`src/rtl/mem_arbiter_pkg.sv`:
```
// Shared port identifiers, lock-owner encodings and read-tag payload for mem_arbiter.
package mem_arbiter_pkg;

    localparam logic       PORT_A   = 1'b0;
    localparam logic       PORT_B   = 1'b1;

    localparam logic [1:0] OWN_NONE = 2'b00;
    localparam logic [1:0] OWN_A    = 2'b01;
    localparam logic [1:0] OWN_B    = 2'b10;

    // Tag carried alongside a read while it travels through the memory.
    typedef struct packed {
        logic valid;
        logic port;
    } rd_tag_t;

endpackage

```
`src/rtl/mem_arbiter_rr.sv`:
```
// Two-way round-robin picker: the lock owner takes the bus, otherwise the port that went last loses the tie.
module mem_arbiter_rr
    import mem_arbiter_pkg::*;
(
    input  logic       a_req,
    input  logic       b_req,
    input  logic       last_gnt,
    input  logic [1:0] lock_owner,
    output logic       a_gnt_c,
    output logic       b_gnt_c
);

    always_comb begin
        a_gnt_c = 1'b0;
        b_gnt_c = 1'b0;
        if (lock_owner == OWN_A) begin
            a_gnt_c = a_req;
        end else if (lock_owner == OWN_B) begin
            b_gnt_c = b_req;
        end else if (a_req && b_req) begin
            a_gnt_c = (last_gnt == PORT_B);
            b_gnt_c = (last_gnt == PORT_A);
        end else begin
            a_gnt_c = a_req;
            b_gnt_c = b_req;
        end
    end

endmodule

```
`src/rtl/mem_arbiter.sv`:
```
// Shares the mem_wrapper bus between CPU (port A) and UART loader (port B), one access per cycle.
// Define MEM_ARB_LOCK_EN to enable bus locking with a LOCK_MAX consecutive-grant limit.
module mem_arbiter
    import mem_arbiter_pkg::*;
#(
    parameter int unsigned data_width = 8,
    parameter int unsigned addr_width = 8,
    parameter int unsigned LOCK_MAX   = 16
) (
    input  logic                  clk,
    input  logic                  rst,
    input  logic                  a_req,
    input  logic                  a_we,
    input  logic [addr_width-1:0] a_addr,
    input  logic [data_width-1:0] a_din,
    input  logic                  a_mmio,
    input  logic                  a_lock,
    output logic                  a_gnt,
    output logic                  a_rvalid,
    output logic [data_width-1:0] a_rdata,
    input  logic                  b_req,
    input  logic                  b_we,
    input  logic [addr_width-1:0] b_addr,
    input  logic [data_width-1:0] b_din,
    input  logic                  b_mmio,
    input  logic                  b_lock,
    output logic                  b_gnt,
    output logic                  b_rvalid,
    output logic [data_width-1:0] b_rdata,
    output logic [addr_width-1:0] mem_addr,
    output logic [data_width-1:0] mem_din,
    output logic                  mem_we,
    output logic                  mem_mmio,
    input  logic [data_width-1:0] mem_dout
);

    if (LOCK_MAX < 1) begin : g_lock_max_check
        $error("mem_arbiter: LOCK_MAX must be at least 1");
    end

    logic       last_gnt_q;
    logic [1:0] lock_owner_q;
    rd_tag_t    tag_q;
    logic       a_gnt_rr;
    logic       b_gnt_rr;
    logic       any_gnt;
    logic       sel_b;
    logic       sel_we;

    mem_arbiter_rr u_rr (
        .a_req      (a_req),
        .b_req      (b_req),
        .last_gnt   (last_gnt_q),
        .lock_owner (lock_owner_q),
        .a_gnt_c    (a_gnt_rr),
        .b_gnt_c    (b_gnt_rr)
    );

    // A grant during reset would be dropped by the register reset, so it is never offered.
    assign a_gnt   = a_gnt_rr & ~rst;
    assign b_gnt   = b_gnt_rr & ~rst;
    assign any_gnt = a_gnt | b_gnt;
    assign sel_b   = b_gnt;
    assign sel_we  = sel_b ? b_we : a_we;

    assign a_rdata = mem_dout;
    assign b_rdata = mem_dout;

    // Bus drive, round-robin history and the two-stage read tag pipeline.
    always_ff @(posedge clk) begin
        if (rst) begin
            mem_addr   <= '0;
            mem_din    <= '0;
            mem_we     <= 1'b0;
            mem_mmio   <= 1'b0;
            last_gnt_q <= PORT_B;
            tag_q      <= '0;
            a_rvalid   <= 1'b0;
            b_rvalid   <= 1'b0;
        end else begin
            mem_we <= any_gnt & sel_we;
            if (any_gnt) begin
                mem_addr   <= sel_b ? b_addr : a_addr;
                mem_din    <= sel_b ? b_din : a_din;
                mem_mmio   <= sel_b ? b_mmio : a_mmio;
                last_gnt_q <= sel_b ? PORT_B : PORT_A;
            end
            tag_q.valid <= any_gnt & ~sel_we;
            tag_q.port  <= sel_b ? PORT_B : PORT_A;
            a_rvalid    <= tag_q.valid & (tag_q.port == PORT_A);
            b_rvalid    <= tag_q.valid & (tag_q.port == PORT_B);
        end
    end

`ifdef MEM_ARB_LOCK_EN
    localparam int unsigned CNT_W = $clog2(LOCK_MAX + 1);

    logic [CNT_W-1:0] lock_cnt_q;
    logic [CNT_W-1:0] lock_cnt_d;
    logic [CNT_W-1:0] cnt_inc;
    logic [1:0]       lock_owner_d;
    logic [1:0]       gnt_own;
    logic             gnt_lock;
    logic             owner_req;

    // Lock ownership: set by a locked grant, dropped on unlock, idle owner or LOCK_MAX grants.
    always_comb begin
        lock_owner_d = lock_owner_q;
        lock_cnt_d   = lock_cnt_q;
        gnt_own      = sel_b ? OWN_B : OWN_A;
        gnt_lock     = sel_b ? b_lock : a_lock;
        owner_req    = (lock_owner_q == OWN_A) ? a_req : b_req;
        if (lock_owner_q != gnt_own) begin
            cnt_inc = CNT_W'(1);
        end else if (lock_cnt_q == CNT_W'(LOCK_MAX)) begin
            cnt_inc = lock_cnt_q;
        end else begin
            cnt_inc = lock_cnt_q + CNT_W'(1);
        end

        if ((lock_owner_q != OWN_NONE) && !owner_req) begin
            lock_owner_d = OWN_NONE;
            lock_cnt_d   = '0;
        end else if (any_gnt) begin
            if (!gnt_lock || (cnt_inc >= CNT_W'(LOCK_MAX))) begin
                lock_owner_d = OWN_NONE;
                lock_cnt_d   = '0;
            end else begin
                lock_owner_d = gnt_own;
                lock_cnt_d   = cnt_inc;
            end
        end
    end

    always_ff @(posedge clk) begin
        if (rst) begin
            lock_owner_q <= OWN_NONE;
            lock_cnt_q   <= '0;
        end else begin
            lock_owner_q <= lock_owner_d;
            lock_cnt_q   <= lock_cnt_d;
        end
    end
`else
    logic unused_lock;

    assign lock_owner_q = OWN_NONE;
    assign unused_lock  = &{1'b0, a_lock, b_lock};
`endif

endmodule

```
`config.mk`:
```
export PLATFORM = asap7
export DESIGN_NAME = mem_arbiter
export DESIGN_NICKNAME = d
export VERILOG_FILES = /design/src/rtl/mem_arbiter_pkg.sv /design/src/rtl/mem_arbiter_rr.sv /design/src/rtl/mem_arbiter.sv
export SDC_FILE = /design/constraint.sdc
export NUM_CORES = 1
export LEC_CHECK = 0
export ABC_CLOCK_PERIOD_IN_PS = 580
export BUFFER_PORTS_ARGS = -buffer_cell BUFx4_ASAP7_75t_R
export CAP_MARGIN = 20
export CORE_ASPECT_RATIO = 0.6
export CORE_MARGIN = 2
export CORE_UTILIZATION = 48
export CORNER = TC
export CTS_CLUSTER_DIAMETER = 30
export DETAILED_ROUTE_END_ITERATION = 12
export PLACE_DENSITY = 0.86
export SETUP_SLACK_MARGIN = 40.0
export SLEW_MARGIN = 20
export SYNTH_ARGS = -nofsm -noshare
export SYNTH_HDL_FRONTEND = slang
export SYNTH_HIERARCHICAL = 1
export SYNTH_MINIMUM_KEEP_SIZE = 0
export SYNTH_SLANG_ARGS = --single-unit
```
`constraint.sdc`:
```
# times in ps, capacitances in fF
create_clock -name clk -period 580 [get_ports clk]
set_input_delay 87 -clock clk [delete_from_list [all_inputs] [get_ports clk]]
set_output_delay 87 -clock clk [all_outputs]
set_load 0.5 [all_outputs]
```
==> summary by stage, run 1 <==
Setup path
The endpoint required time on the critical path is 493 ps. The critical path class is flip-flop to primary output. STA classifies the critical path startpoint as a flip-flop. The type of destination of the critical path is a primary output. The maximum net fanout on the critical path is 38. The data arrival time of the critical path is between 300 and 400 ps.

Detailed routing
After detailed routing, the total wire length is roughly 440 µm. The total via count after detailed routing is 1,417. The DRC violations left is 0.

The mean routed wirelength per cell is 1.81 µm. The number of nets still failing antenna checks after routing is 0. The number of DRC violations after detailed-routing iteration 0 is 48.

The ratio of routed vias to standard cells is ~6. For this run, the detailed router's first-pass iteration total came to 3.

Synth
The unique cell type count in the Yosys netlist is 15. The post-synthesis average cell area is around 0.11 µm². For this run, the register share of the synthesized area comes to 36.0%.

The synthesized netlist occupies a cell area of roughly 19 µm². The count of synthesis-stage warnings from yosys is 33. The top cell type by area accounts for 36.0% of the synthesized area. The biggest area consumer among synthesized cells is DFFHQNx1_ASAP7_75t_R. The post-synthesis register bit count is 23. Counting every instance in the synthesized netlist gives approximately 170. By area the synthesized netlist is led by DFFHQNx1_ASAP7_75t_R 36%, OA211x2_ASAP7_75t_R 11%, AND2x2_ASAP7_75t_R 11%, NOR2x1_ASAP7_75t_R 9.4%, OR3x1_ASAP7_75t_R 9.4%.

Timing
The max-slew headroom at the worst pin is around half. The setup-violating endpoint count in the final report is 0. The final number of hold-violating endpoints was 0. Setup repair after global routing left no endpoint under its margin.

Timing would allow up to 2.43 GHz. The count of final max-slew check failures is 0. The setup TNS is 0 ps. At the pin with the least slew margin, the transition time is ~160 ps. Dividing the final minimum period by the clock period gives a little under three quarters. For the finished layout, the period the worst path requires is roughly 400 ps. On the final layout, the worst clock skew is 2.53 ps.

Die
The number of top-level pins is a little under 90. The horizontal extent of the die is between 10 and 15 µm. The die covers 106 µm². In this run the core area contains 17 standard-cell rows. The initial utilization of the core area, before any placement, comes to 50.8%.

The die is around 8.8 µm tall. After floorplanning, the core was sized to cover 36.7 µm².

Layout
In the final layout, flip-flops and latches occupy roughly 6.7 µm². The relative area change from synthesis to final layout is 28.8%. 0 antenna diodes ended up in the layout.

The post-route standard cell area excluding fillers is roughly 24 µm². Summing all multi-input logic gate instances after layout gives ~8.3 µm². The filler cell count in the final layout is a little under 200. The net count reported at finish is approximately 260. The ratio of cells with drive above 1 in the final layout is roughly 54%.

Power
Cell internal power was estimated by the tool at 0.0875 mW. The maximum resistive drop on vdd is approximately 1.9 mV. In this run the static leakage power is between 20 and 25 nW. The net switching fraction of the power is 25.0%. The share of total power dissipated in the clock network is 22.9%. The relative contribution of sequential cells to total power is 46.6%. The part of the power in combinational logic is between 30% and 40%. For this design the total switching power over the nets is between 0.02 and 0.03 mW. Dividing total power by cell area gives a power density of roughly 4900 nW/µm².

Clock tree
Clock-pin slew was measured on the worst setup and hold paths at slightly above 40 ps. No sink is reached through more buffers than the 2 on the longest clock path. Clock tree synthesis found a total of 23 sinks.

The number of buffers inserted for hold repair after clock tree synthesis is 0. The clock tree from TritonCTS is done. The TritonCTS buffer count is 3. The number of buffers added for setup after CTS is 0. The insertion delay to the later sink of the worst-skew pair is between 40 and 50 ps.

In this run the number of H-tree levels came out at 1. The clock root buffer is BUFx2_ASAP7_75t_R. The number of gates resized after cts is 0.

Flow run
The number of max-cap violations is 0.

Outcome
The flow ran to the end, and the final reports show no timing, DRC or antenna violations.

Placed design
The placed wire-length estimate after detailed placement is about 350 µm. The number of buffer cells added on primary ports is roughly 60. The placed instances occupy a cell area of about 24 µm².

The global placement routability congestion is about 0.50.

Global routing
The number of global-route vias before repair is 1,404. The global-route congestion overflow total is 0. For this run, the total global-route usage over all layers was measured as around 4.8%. The global-route wire length before repair is between 600 and 700 µm. Entering global routing, the biggest net connects 39 pins.

Hold path
In this run the worst hold path is classified as flip-flop to flip-flop.
sequential cells by signal, indices dropped and copies added, names as in the netlist:
name	count
last_gnt_q	1
mem_mmio	1
a_rvalid	1
mem_din	8
b_rvalid	1
tag_q	2
mem_we	1
mem_addr	8
worst paths after layout:
check | depth (start not counted) | to | startpoint | slack, ps
min reg2reg | 1 | a_rvalid$_SDFF_PP0_ | tag_q[0]$_SDFF_PP0_ | 46
max reg2reg | 7 | mem_we$_SDFF_PP0_ | last_gnt_q$_SDFFE_PP1P_ | 208
max | 5 | a_gnt | last_gnt_q$_SDFFE_PP1P_ | 169
min | 1 | a_rvalid$_SDFF_PP0_ | tag_q[0]$_SDFF_PP0_ | 46
cell families after synthesis:
group | count (synthesis) | synth area share [%]
other | 1 | 0.235
adder cells (fa/ha/maj) | 1 | 0.704
AND/OR/NAND/NOR | 66 | 31.0
AO/OA/AOI/OAI | 21 | 12.9
flip-flops | 23 | 36.0
buffers and inverters | 54 | 19.2
metal layers:
layer,vias to the layer above,part of all wire [%],routed length (µm),GRT usage [%]
M2,679,35,153,8.80
M4,48,10,45,2.65
M5,6,11,46,2.95
M1,584,-,-,-
M7,-,0,0,0
M3,100,44,190,9.29
M6,0,0.23,1,0.169
cell usage in the layout (no fill, tap or decap), types with 2 or more instances in the layout:
cell type             instances
DFFHQNx1_ASAP7_75t_R         23
BUFx2_ASAP7_75t_R             3
OA21x2_ASAP7_75t_R            2
AND2x2_ASAP7_75t_R           23
OR3x1_ASAP7_75t_R            20
BUFx4_ASAP7_75t_R            61
TIELOx1_ASAP7_75t_R           3
AND3x1_ASAP7_75t_R            3
INVx1_ASAP7_75t_R            27
OA211x2_ASAP7_75t_R          18
NOR2x1_ASAP7_75t_R           20
layout make-up:
cell class | count | share of cell area [%]
sequential | 23 | 27.9
clock buffer | 4 | 1.76
tap | 34 | 4.13
multi-input combinational | 88 | 34.6
timing repair buffer | 61 | 25.9
inverter | 28 | 5.16
tie | 3 | 0.546
critical path: stages, from the launching register on:
cell and delay [ps]:
DFFHQNx1_ASAP7_75t_R 65, INVx1_ASAP7_75t_R 19, OA211x2_ASAP7_75t_R 34, AO21x2_ASAP7_75t_R 75, AND2x2_ASAP7_75t_R 46, BUFx4_ASAP7_75t_R 26
through the flow:
step | setup slack [ps] | utilization [%] | hold slack [ps] | cells | power, mW
after CTS | 174 | 65.5 | 45.9 | 241 | 0.118
after global routing | 162 | 65.5 | 48.5 | 241 | 0.120
final | 169 | 65.5 | 45.8 | 241 | 0.117
after global placement | 184 | 64.3 | 53.1 | 237 | 0.0916
after detailed placement | 179 | 64.3 | 53.6 | 237 | 0.0923
after floorplan | 277 | - | 51.9 | 168 | 0.0812
cell usage after synthesis (all sizes together):
master	number
AND2	23
AND3	3
AO21	1
BUF	26
DFFHQN	23
INV	28
MAJ	1
NOR2	20
OA21	2
OA211	18
OR3	20
TIELO	1
power groups by stage:
stage	Combinational, mW	Clock (mW)	Sequential (mW)
2_1_floorplan	0.0250	0	0.0561
3_3_place_gp	0.0353	0	0.0563
3_5_place_dp	0.0359	0	0.0564
4_1_cts	0.0360	0.0273	0.0544
5_1_grt	0.0373	0.0284	0.0545
6_report	0.0356	0.0268	0.0544
Note: power is estimated with default switching activity, not from simulation.
==> run 2: changes to the inputs <==
--- a/config.mk
+++ b/config.mk
@@ -5,16 +5,16 @@
 export SDC_FILE = /design/constraint.sdc
 export NUM_CORES = 1
 export LEC_CHECK = 0
-export ABC_CLOCK_PERIOD_IN_PS = 580
+export ABC_CLOCK_PERIOD_IN_PS = 385
 export BUFFER_PORTS_ARGS = -buffer_cell BUFx4_ASAP7_75t_R
 export CAP_MARGIN = 20
 export CORE_ASPECT_RATIO = 0.6
 export CORE_MARGIN = 2
-export CORE_UTILIZATION = 48
+export CORE_UTILIZATION = 45
 export CORNER = TC
 export CTS_CLUSTER_DIAMETER = 30
 export DETAILED_ROUTE_END_ITERATION = 12
-export PLACE_DENSITY = 0.86
+export PLACE_DENSITY = 0.81
 export SETUP_SLACK_MARGIN = 40.0
 export SLEW_MARGIN = 20
 export SYNTH_ARGS = -nofsm -noshare
==> constraint.sdc (replaced) <==
# times in ps, capacitances in fF
create_clock -name clk -period 385 [get_ports clk]
set_input_delay 57.75 -clock clk [delete_from_list [all_inputs] [get_ports clk]]
set_output_delay 57.75 -clock clk [all_outputs]
set_load 0.5 [all_outputs]
==> run 2 against run 1 <==
  * Die area rose by 4.0%
  * Core utilization shrank 1.2 points
  * Critical path depth increased by 1
  * Largest power group unchanged
  * Critical endpoint is now b_gnt
==> summary by stage, run 2 (synthesis gave the netlist of run 1 again) <==
Outcome
Result of the run: finished clean (unchanged).

Global routing
The global-route wire length before repair came to 706 µm (was 666 µm). The maximum number of pins on one net before global-route repair came to 24 (was 39). The overall routing resource usage is 4.99% (was 4.83%).

The global-route congestion overflow total is 0 (unchanged). The number of global-route vias before repair came to 1,428 (was 1,404).

Setup path
The critical path class was flip-flop to primary output (unchanged). The element type at the critical path start is a flip-flop (unchanged). The maximum net fanout on the critical path is 12 (was 38). Among the stages of the critical path, the cell type that occurs most often is AND2x2_ASAP7_75t_R.

Cell chain of the critical path: INVx1, AND2x2, MAJx2, NOR2x1, AND2x2, BUFx4 (was INVx1, OA211x2, AO21x2, AND2x2, BUFx4). The endpoint required time on the critical path is 327 ps (was 493 ps). The type of destination of the critical path is a primary output (unchanged). The largest stage delay on the critical path is 64 ps (was 75 ps). The standard cell with the maximum stage delay on the critical path is DFFHQNx1_ASAP7_75t_R (was AO21x2_ASAP7_75t_R). The data arrival time of the critical path is 277 ps (was 324 ps).

Detailed routing
The number of iterations in the first detailed-routing pass is 4 (was 3). The ratio of routed vias to standard cells came to 5.99 (was 5.88). The M2 layer wirelength in the final routing is 168 µm (was 153 µm). The M4 routed wirelength is 44 µm (was 45 µm).

The mean routed wirelength per cell is 1.86 µm (was 1.81 µm). The DRC violations left is 0 (unchanged). The number of nets still failing antenna checks after routing is 0 (unchanged). The amount of wire on M3 after detailed routing is 186 µm (was 190 µm).

The total via count after detailed routing came to 1,461 (was 1,417). The number of DRC violations after detailed-routing iteration 0 is 5 (was 48). The routed wire length is 453 µm (was 436 µm).

Clock tree
The clock root buffer is BUFx2_ASAP7_75t_R (unchanged). The number of buffers inserted for hold repair after clock tree synthesis is 0 (unchanged). The TritonCTS buffer count is 3 (unchanged). The total clock sinks was 23 (unchanged).

The count of H-tree levels built during CTS is 1 (unchanged). The clock tree from TritonCTS is done (unchanged). The number of buffers added for setup after CTS was 0 (unchanged).

The number of gates resized after cts is 0 (unchanged). The insertion delay to the later sink of the worst-skew pair came to 48 ps (about the same). The post-CTS clock slew at the launch and capture registers of the worst setup and hold paths is 38 ps (was 40 ps). The number of buffers on the longest clock path is 2 (unchanged).

Placed design
The placed wire-length estimate after detailed placement is 366 µm (was 353 µm). The number of buffer cells added on primary ports was 61 (unchanged). The global placement routability congestion is 0.509 (was 0.501).

The placement-stage cell area was 23.9 µm² (was 23.6 µm²). The pre-CTS setup slack came to 56.1 ps (was 179 ps).

Die
The y dimension of the die is 8.99 µm (was 8.83 µm). The effective utilization at floorplan is 49.5% (was 50.8%). The number of top-level pins is 88 (unchanged). The number of placement rows is 17 (unchanged). The horizontal extent of the die is 12.3 µm (was 12.0 µm). The floorplan core area is 37.7 µm² (was 36.7 µm²).

The area of the die is 111 µm² (was 106 µm²).

Power
The fraction of power consumed by the clock network was 18.7% (was 22.9%). The total power is 0.168 mW (was 0.117 mW). The maximum resistive drop on vdd is 2.34 mV (was 1.87 mV).

The net switching fraction of the power came to 26.2% (was 25.0%). The internal power of the cells is 0.124 mW (was 0.0875 mW). The power density of the placed cells is 6960 nW/µm² (was 4860 nW/µm²). The part of the power in combinational logic is 32.7% (was 30.5%). The switching component of the power is 0.0441 mW (was 0.0292 mW). The leakage power summed over all cells was 22.5 nW (was 22.3 nW). The relative contribution of sequential cells to total power is 48.6% (was 46.6%).

Timing
The max-slew headroom at the worst pin is 57.4% (was 49.2%). In the finished design, the share of the clock period the worst path needs comes to 87.1%. The smallest clock period supported by the final layout is computed as between 300 and 400 ps. The measured slew at the worst slew-check pin is 136 ps (was 162 ps). The setup-violating endpoint count in the final report is 0 (unchanged).

The clock skew was 3.34 ps (was 2.53 ps). The fmax is ~3.0 GHz. The setup TNS is 0 ps (unchanged). The worst setup slack after layout is 49.8 ps (was 169 ps). Unrepaired setup endpoints after global routing: no (unchanged).

The count of final max-slew check failures is 0 (unchanged). The final number of hold-violating endpoints is 0 (unchanged).

Layout
The ratio of cells with drive above 1 in the final layout is 54.3% (was 53.6%). The relative area change from synthesis to final layout is 29.9% (was 28.8%). The most common cell after layout, fill and taps aside is BUFx4_ASAP7_75t_R (unchanged). The sequential standard cell area is 6.71 µm² (unchanged). The filler cell count in the final layout is 198 (was 199). The post-route standard cell area excluding fillers is 24.2 µm² (was 24.0 µm²). Biggest regs: mem_addr (8), mem_din (8), tag_q (2) (unchanged).

The utilization after layout was 64.3% (was 65.5%). Leading cell types in the layout, fill and taps excluded: 61 x BUFx4_ASAP7_75t_R, 27 x INVx1_ASAP7_75t_R, 23 x AND2x2_ASAP7_75t_R, 23 x DFFHQNx1_ASAP7_75t_R (unchanged). The number of diodes is 0 (unchanged). The net count reported at finish is 261 (was 258). The area occupied by multi-input gates was 8.31 µm² (unchanged).

Flow run
The number of max-cap violations came to 0 (unchanged).

Hold path
The type of the worst min-delay path is input pin to flip-flop (was flip-flop to flip-flop).
## run 2: cell types whose count changed in the layout (fill, tap and decap cells not counted)
cell                delta
BUFx10_ASAP7_75t_R     -1
BUFx2_ASAP7_75t_R      +1
BUFx3_ASAP7_75t_R      +2
BUFx6f_ASAP7_75t_R     +1
## run 2: final timing paths
check / startpoint / to / slack [ps] / cells past startpoint
worst max register to register: last_gnt_q$_SDFFE_PP1P_ / mem_we$_SDFF_PP0_ / 61 / 7
worst min register to register: tag_q[0]$_SDFF_PP0_ / a_rvalid$_SDFF_PP0_ / 52 / 1
worst min-delay path: rst / b_rvalid$_SDFF_PP0_ / 31 / 3
worst max-delay path: last_gnt_q$_SDFFE_PP1P_ / b_gnt / 50 / 6
## run 2: layout make-up
cell class,instances,area share (%)
flip-flops and latches,23,27.7
multi-input cells,88,34.3
inverters,28,5.12
tie cells,3,0.542
repair buffers,64,27.0
clock buffers,4,1.20
well taps,34,4.09
## run 2: power groups by stage
stage                     sequential [mW]  combinational, mW  clock [mW]
after floorplan                    0.0846             0.0377           0
after global placement             0.0848             0.0546           0
after detailed placement           0.0850             0.0554           0
after CTS                          0.0819             0.0556      0.0316
after global routing               0.0822             0.0579      0.0337
final                              0.0819             0.0551      0.0315
## run 2: per-layer routing
metal,track usage (%),vias to the layer above
M6,0.110,0
M7,0,-
M5,3.20,6
M3,9.25,84
M4,2.14,61
M2,9.91,720
M1,-,590
## run 2: per-stage QoR
step	cells	hold slack, ps
2_1_floorplan	168	51.9
3_3_place_gp	240	53.2
3_5_place_dp	240	54.6
4_1_cts	244	30.7
5_1_grt	244	29.3
6_report	244	31.5
## run 2: worst max-delay path, delay by kind of cell (launching register included)
family        cells  cell delay (ps)
fa+ha+maj         1               27
buf+inv           2               41
flops             1               64
simple gates      3               95
==> run 3: changes to the inputs <==
--- a/config.mk
+++ b/config.mk
@@ -6,15 +6,15 @@
 export NUM_CORES = 1
 export LEC_CHECK = 0
 export ABC_CLOCK_PERIOD_IN_PS = 385
-export BUFFER_PORTS_ARGS = -buffer_cell BUFx4_ASAP7_75t_R
 export CAP_MARGIN = 20
 export CORE_ASPECT_RATIO = 0.6
 export CORE_MARGIN = 2
-export CORE_UTILIZATION = 45
+export CORE_UTILIZATION = 50
 export CORNER = TC
 export CTS_CLUSTER_DIAMETER = 30
 export DETAILED_ROUTE_END_ITERATION = 12
-export PLACE_DENSITY = 0.81
+export DONT_BUFFER_PORTS = 1
+export PLACE_DENSITY = 0.68
 export SETUP_SLACK_MARGIN = 40.0
 export SLEW_MARGIN = 20
 export SYNTH_ARGS = -nofsm -noshare
==> run 3 against run 2 <==
  * Sequential cell count did not move
  * Clock-buffer cell count did not move
  * Hold slack got worse by 23 ps
  * First-iteration DRC count rose by 140%
  * Die area fell by 6.2%
  * Combinational power fell by 38%
  * Sequential power barely moved
  * Clock power barely moved
  * Setup slack improved by 16 ps
  * Final cell count fell by 26%
  * Fmax rose by 5.1%
  * Wire length fell by 5.5%
  * Critical path type unchanged
  * Critical endpoint unchanged
  * Largest cell class unchanged
==> summary by stage, run 3 (synthesis gave the netlist of run 1 again) <==
Outcome
Result of the run: finished clean (unchanged).

Setup path
The type of destination of the critical path is a primary output (unchanged). The most frequent cell on the critical path is AND2x2_ASAP7_75t_R (unchanged). The standard cell with the maximum stage delay on the critical path is DFFHQNx1_ASAP7_75t_R (unchanged). The start of the worst register-to-register path is last_gnt_q$_SDFFE_PP1P_ (unchanged). The worst reg2reg path endpoint is mem_addr[2]$_SDFFE_PP0P_ (was mem_we$_SDFF_PP0_).

The largest stage delay on the critical path is 63 ps (was 64 ps). The endpoint required time on the critical path came to 327 ps (about the same). The maximum net fanout on the critical path came to 21 (was 12).

The data arrival time of the critical path is 261 ps (was 277 ps). The element type at the critical path start was a flip-flop (unchanged). The worst-case reg-to-reg path depth was 6 (was 7).

The number of buffers and inverters on the critical path is 2 (unchanged). Cell chain of the critical path: INVx1, AND2x2, MAJx2, NOR2x1, BUFx3, AND2x2 (was INVx1, AND2x2, MAJx2, NOR2x1, AND2x2, BUFx4). The cell family with the largest share of critical-path delay is simple AND/OR/NAND/NOR gates (unchanged). The number of stages on the worst setup path is 6 (unchanged).

The critical path class is flip-flop to primary output (unchanged). The register-to-register setup slack came to 69 ps (was 61 ps).

Detailed routing
The mean routed wirelength per cell is 2.38 µm (was 1.86 µm). The M2 layer wirelength in the final routing came to 152 µm (was 168 µm). The DRC violations left was 0 (unchanged).

The routed wire length is 428 µm (was 453 µm). The number of iterations in the first detailed-routing pass is 3 (was 4). The total via count after detailed routing was 1,189 (was 1,461). The M4 routed wirelength is 64 µm (was 44 µm). The number of DRC violations after detailed-routing iteration 0 came to 12 (was 5). The ratio of routed vias to standard cells is 6.61 (was 5.99). The amount of wire on M3 after detailed routing is 168 µm (was 186 µm). The number of nets still failing antenna checks after routing is 0 (unchanged).

Power
The internal power of the cells is 0.107 mW (was 0.124 mW). The power density of the placed cells is 8290 nW/µm² (was 6960 nW/µm²). The switching component of the power is 0.0406 mW (was 0.0441 mW).

The maximum resistive drop on vdd is 2.23 mV (was 2.34 mV). The fraction of power consumed by the clock network was 21.2% (was 18.7%). The net switching fraction of the power was 27.5% (was 26.2%). The part of the power in combinational logic came to 23.2% (was 32.7%). The relative contribution of sequential cells to total power is 55.5% (was 48.6%). The leakage power summed over all cells is 14.0 nW (was 22.5 nW).

Hold path
The number of instances on the worst hold path is 2 (was 3). The type of the worst min-delay path is input pin to flip-flop (unchanged). The start point of the worst hold path is rst (unchanged). The endpoint with the worst hold slack is b_rvalid$_SDFF_PP0_ (unchanged).

Timing
The final number of hold-violating endpoints was 0 (unchanged). The max-slew headroom at the worst pin came to 35.9% (was 57.4%). Unrepaired setup endpoints after global routing: no (unchanged). The ratio of final minimum period to clock period is 82.8% (was 87.1%). The shortest clock period the worst path allows after layout is 319 ps (was 335 ps). The post-route worst hold slack is 8.32 ps (was 31.5 ps).

The measured slew at the worst slew-check pin came to 205 ps (was 136 ps). The count of final max-slew check failures is 0 (unchanged). The fmax is 3.14 GHz (was 2.98 GHz). The setup TNS came to 0 ps (unchanged). The setup-violating endpoint count in the final report is 0 (unchanged). The clock skew is 2.65 ps (was 3.34 ps).

Layout
The ratio of cells with drive above 1 in the final layout is 34.5% (was 54.3%). The utilization after layout is 52.6% (was 64.3%). Biggest regs: mem_addr (8), mem_din (8), tag_q (2) (unchanged). The number of diodes is 0 (unchanged).

The sequential standard cell area is 6.71 µm² (unchanged). The area occupied by multi-input gates is 8.40 µm² (was 8.31 µm²). The relative area change from synthesis to final layout is -4.61% (was 29.9%).

The filler cell count in the final layout is 185 (was 198). The net count reported at finish is 199 (was 261). Leading cell types in the layout, fill and taps excluded: 27 x INVx1_ASAP7_75t_R, 23 x AND2x2_ASAP7_75t_R, 23 x DFFHQNx1_ASAP7_75t_R (was 61 x BUFx4_ASAP7_75t_R, 27 x INVx1_ASAP7_75t_R, 23 x AND2x2_ASAP7_75t_R, 23 x DFFHQNx1_ASAP7_75t_R). The most common cell after layout, fill and taps aside is INVx1_ASAP7_75t_R (was BUFx4_ASAP7_75t_R).

Die
The effective utilization at floorplan was 55.1% (was 49.5%). The floorplan core area came to 33.8 µm² (was 37.7 µm²). The horizontal extent of the die was 11.9 µm (was 12.3 µm). The number of placement rows is 16 (was 17). The y dimension of the die is 8.73 µm (was 8.99 µm). The number of top-level pins came to 88 (unchanged).

The area of the die is 104 µm² (was 111 µm²).

Placed design
The global placement routability congestion is 0.533 (was 0.509). The number of buffer cells added on primary ports is 0 (was 61). The placed wire-length estimate after detailed placement is 309 µm (was 366 µm).

Clock tree
The clock tree from TritonCTS is done (unchanged). The post-CTS clock slew at the launch and capture registers of the worst setup and hold paths is 37 ps (was 38 ps). The number of buffers added for setup after CTS is 0 (unchanged).

The insertion delay to the later sink of the worst-skew pair is 47 ps (was 48 ps). The clock root buffer is BUFx2_ASAP7_75t_R (unchanged). The total clock sinks is 23 (unchanged). The number of buffers inserted for hold repair after clock tree synthesis is 0 (unchanged). The TritonCTS buffer count is 3 (unchanged).

The number of gates resized after cts is 0 (unchanged). The number of buffers on the longest clock path is 2 (unchanged). The count of H-tree levels built during CTS is 1 (unchanged).

Global routing
The overall routing resource usage is 4.92% (was 4.99%). The number of global-route vias before repair was 1,145 (was 1,428). The global-route wire length before repair is 627 µm (was 706 µm). The global-route congestion overflow total came to 0 (unchanged). The maximum number of pins on one net before global-route repair is 24 (unchanged).

Flow run
The number of max-cap violations was 0 (unchanged).
[run 3: cell count changes in the layout (fill, tap and decap cells not counted)]
cell,before,now
BUFx4_ASAP7_75t_R,61,0
AO21x1_ASAP7_75t_R,0,1
BUFx3_ASAP7_75t_R,2,1
BUFx6f_ASAP7_75t_R,1,0
[run 3: worst max-delay path by stage]
stage                                 start                        to  slack, ps
floorplan                             b_req  mem_addr[0]$_SDFFE_PP0P_        139
global placement    last_gnt_q$_SDFFE_PP1P_   mem_din[6]$_SDFFE_PP0P_         86
detailed placement  last_gnt_q$_SDFFE_PP1P_  mem_addr[2]$_SDFFE_PP0P_         84
CTS                 last_gnt_q$_SDFFE_PP1P_                     b_gnt         64
global route        last_gnt_q$_SDFFE_PP1P_                     b_gnt         55
finish              last_gnt_q$_SDFFE_PP1P_                     b_gnt         66
[run 3: layout make-up]
class,count,area share [%]
Multi-Input combinational cell,89,47.2
Sequential cell,23,37.7
Inverter,28,6.97
Tap cell,32,5.25
Clock buffer,4,1.64
Tie cell,3,0.738
Timing Repair Buffer,1,0.492
[run 3: routing by layer]
metal | global-route usage (%) | up-vias | part of all wire (%)
M1 | - | 468 | -
M2 | 9.89 | 572 | 36
M3 | 7.89 | 99 | 39
M4 | 3.51 | 50 | 15
M5 | 3.34 | 0 | 10
M6 | 0 | 0 | 0
M7 | 0 | - | 0
[run 3: power groups by stage]
stage	Clock, mW	Combinational, mW	Sequential (mW)
floorplan	0	0.0377	0.0846
global placement	0	0.0335	0.0848
detailed placement	0	0.0340	0.0849
CTS	0.0322	0.0347	0.0819
global route	0.0342	0.0363	0.0821
finish	0.0313	0.0342	0.0819
[run 3: worst reg2reg max path: cells and delay by family, from the launching register on]
| family | cells | stage delay, ps |
|---|---|---|
| compound gates | 3 | 169 |
| simple gates | 2 | 65 |
| flops | 1 | 63 |
| buf+inv | 1 | 20 |
[run 3: metrics by stage]
stage,worst slack [ps],power (mW),cell area [µm²],cells
after floorplan,139,0.122,18.7,168
after global placement,86.3,0.118,17.4,175
after detailed placement,84.0,0.119,17.4,175
after global routing,55.4,0.153,17.8,180
final,66.2,0.147,17.8,180
after CTS,63.6,0.149,17.8,180
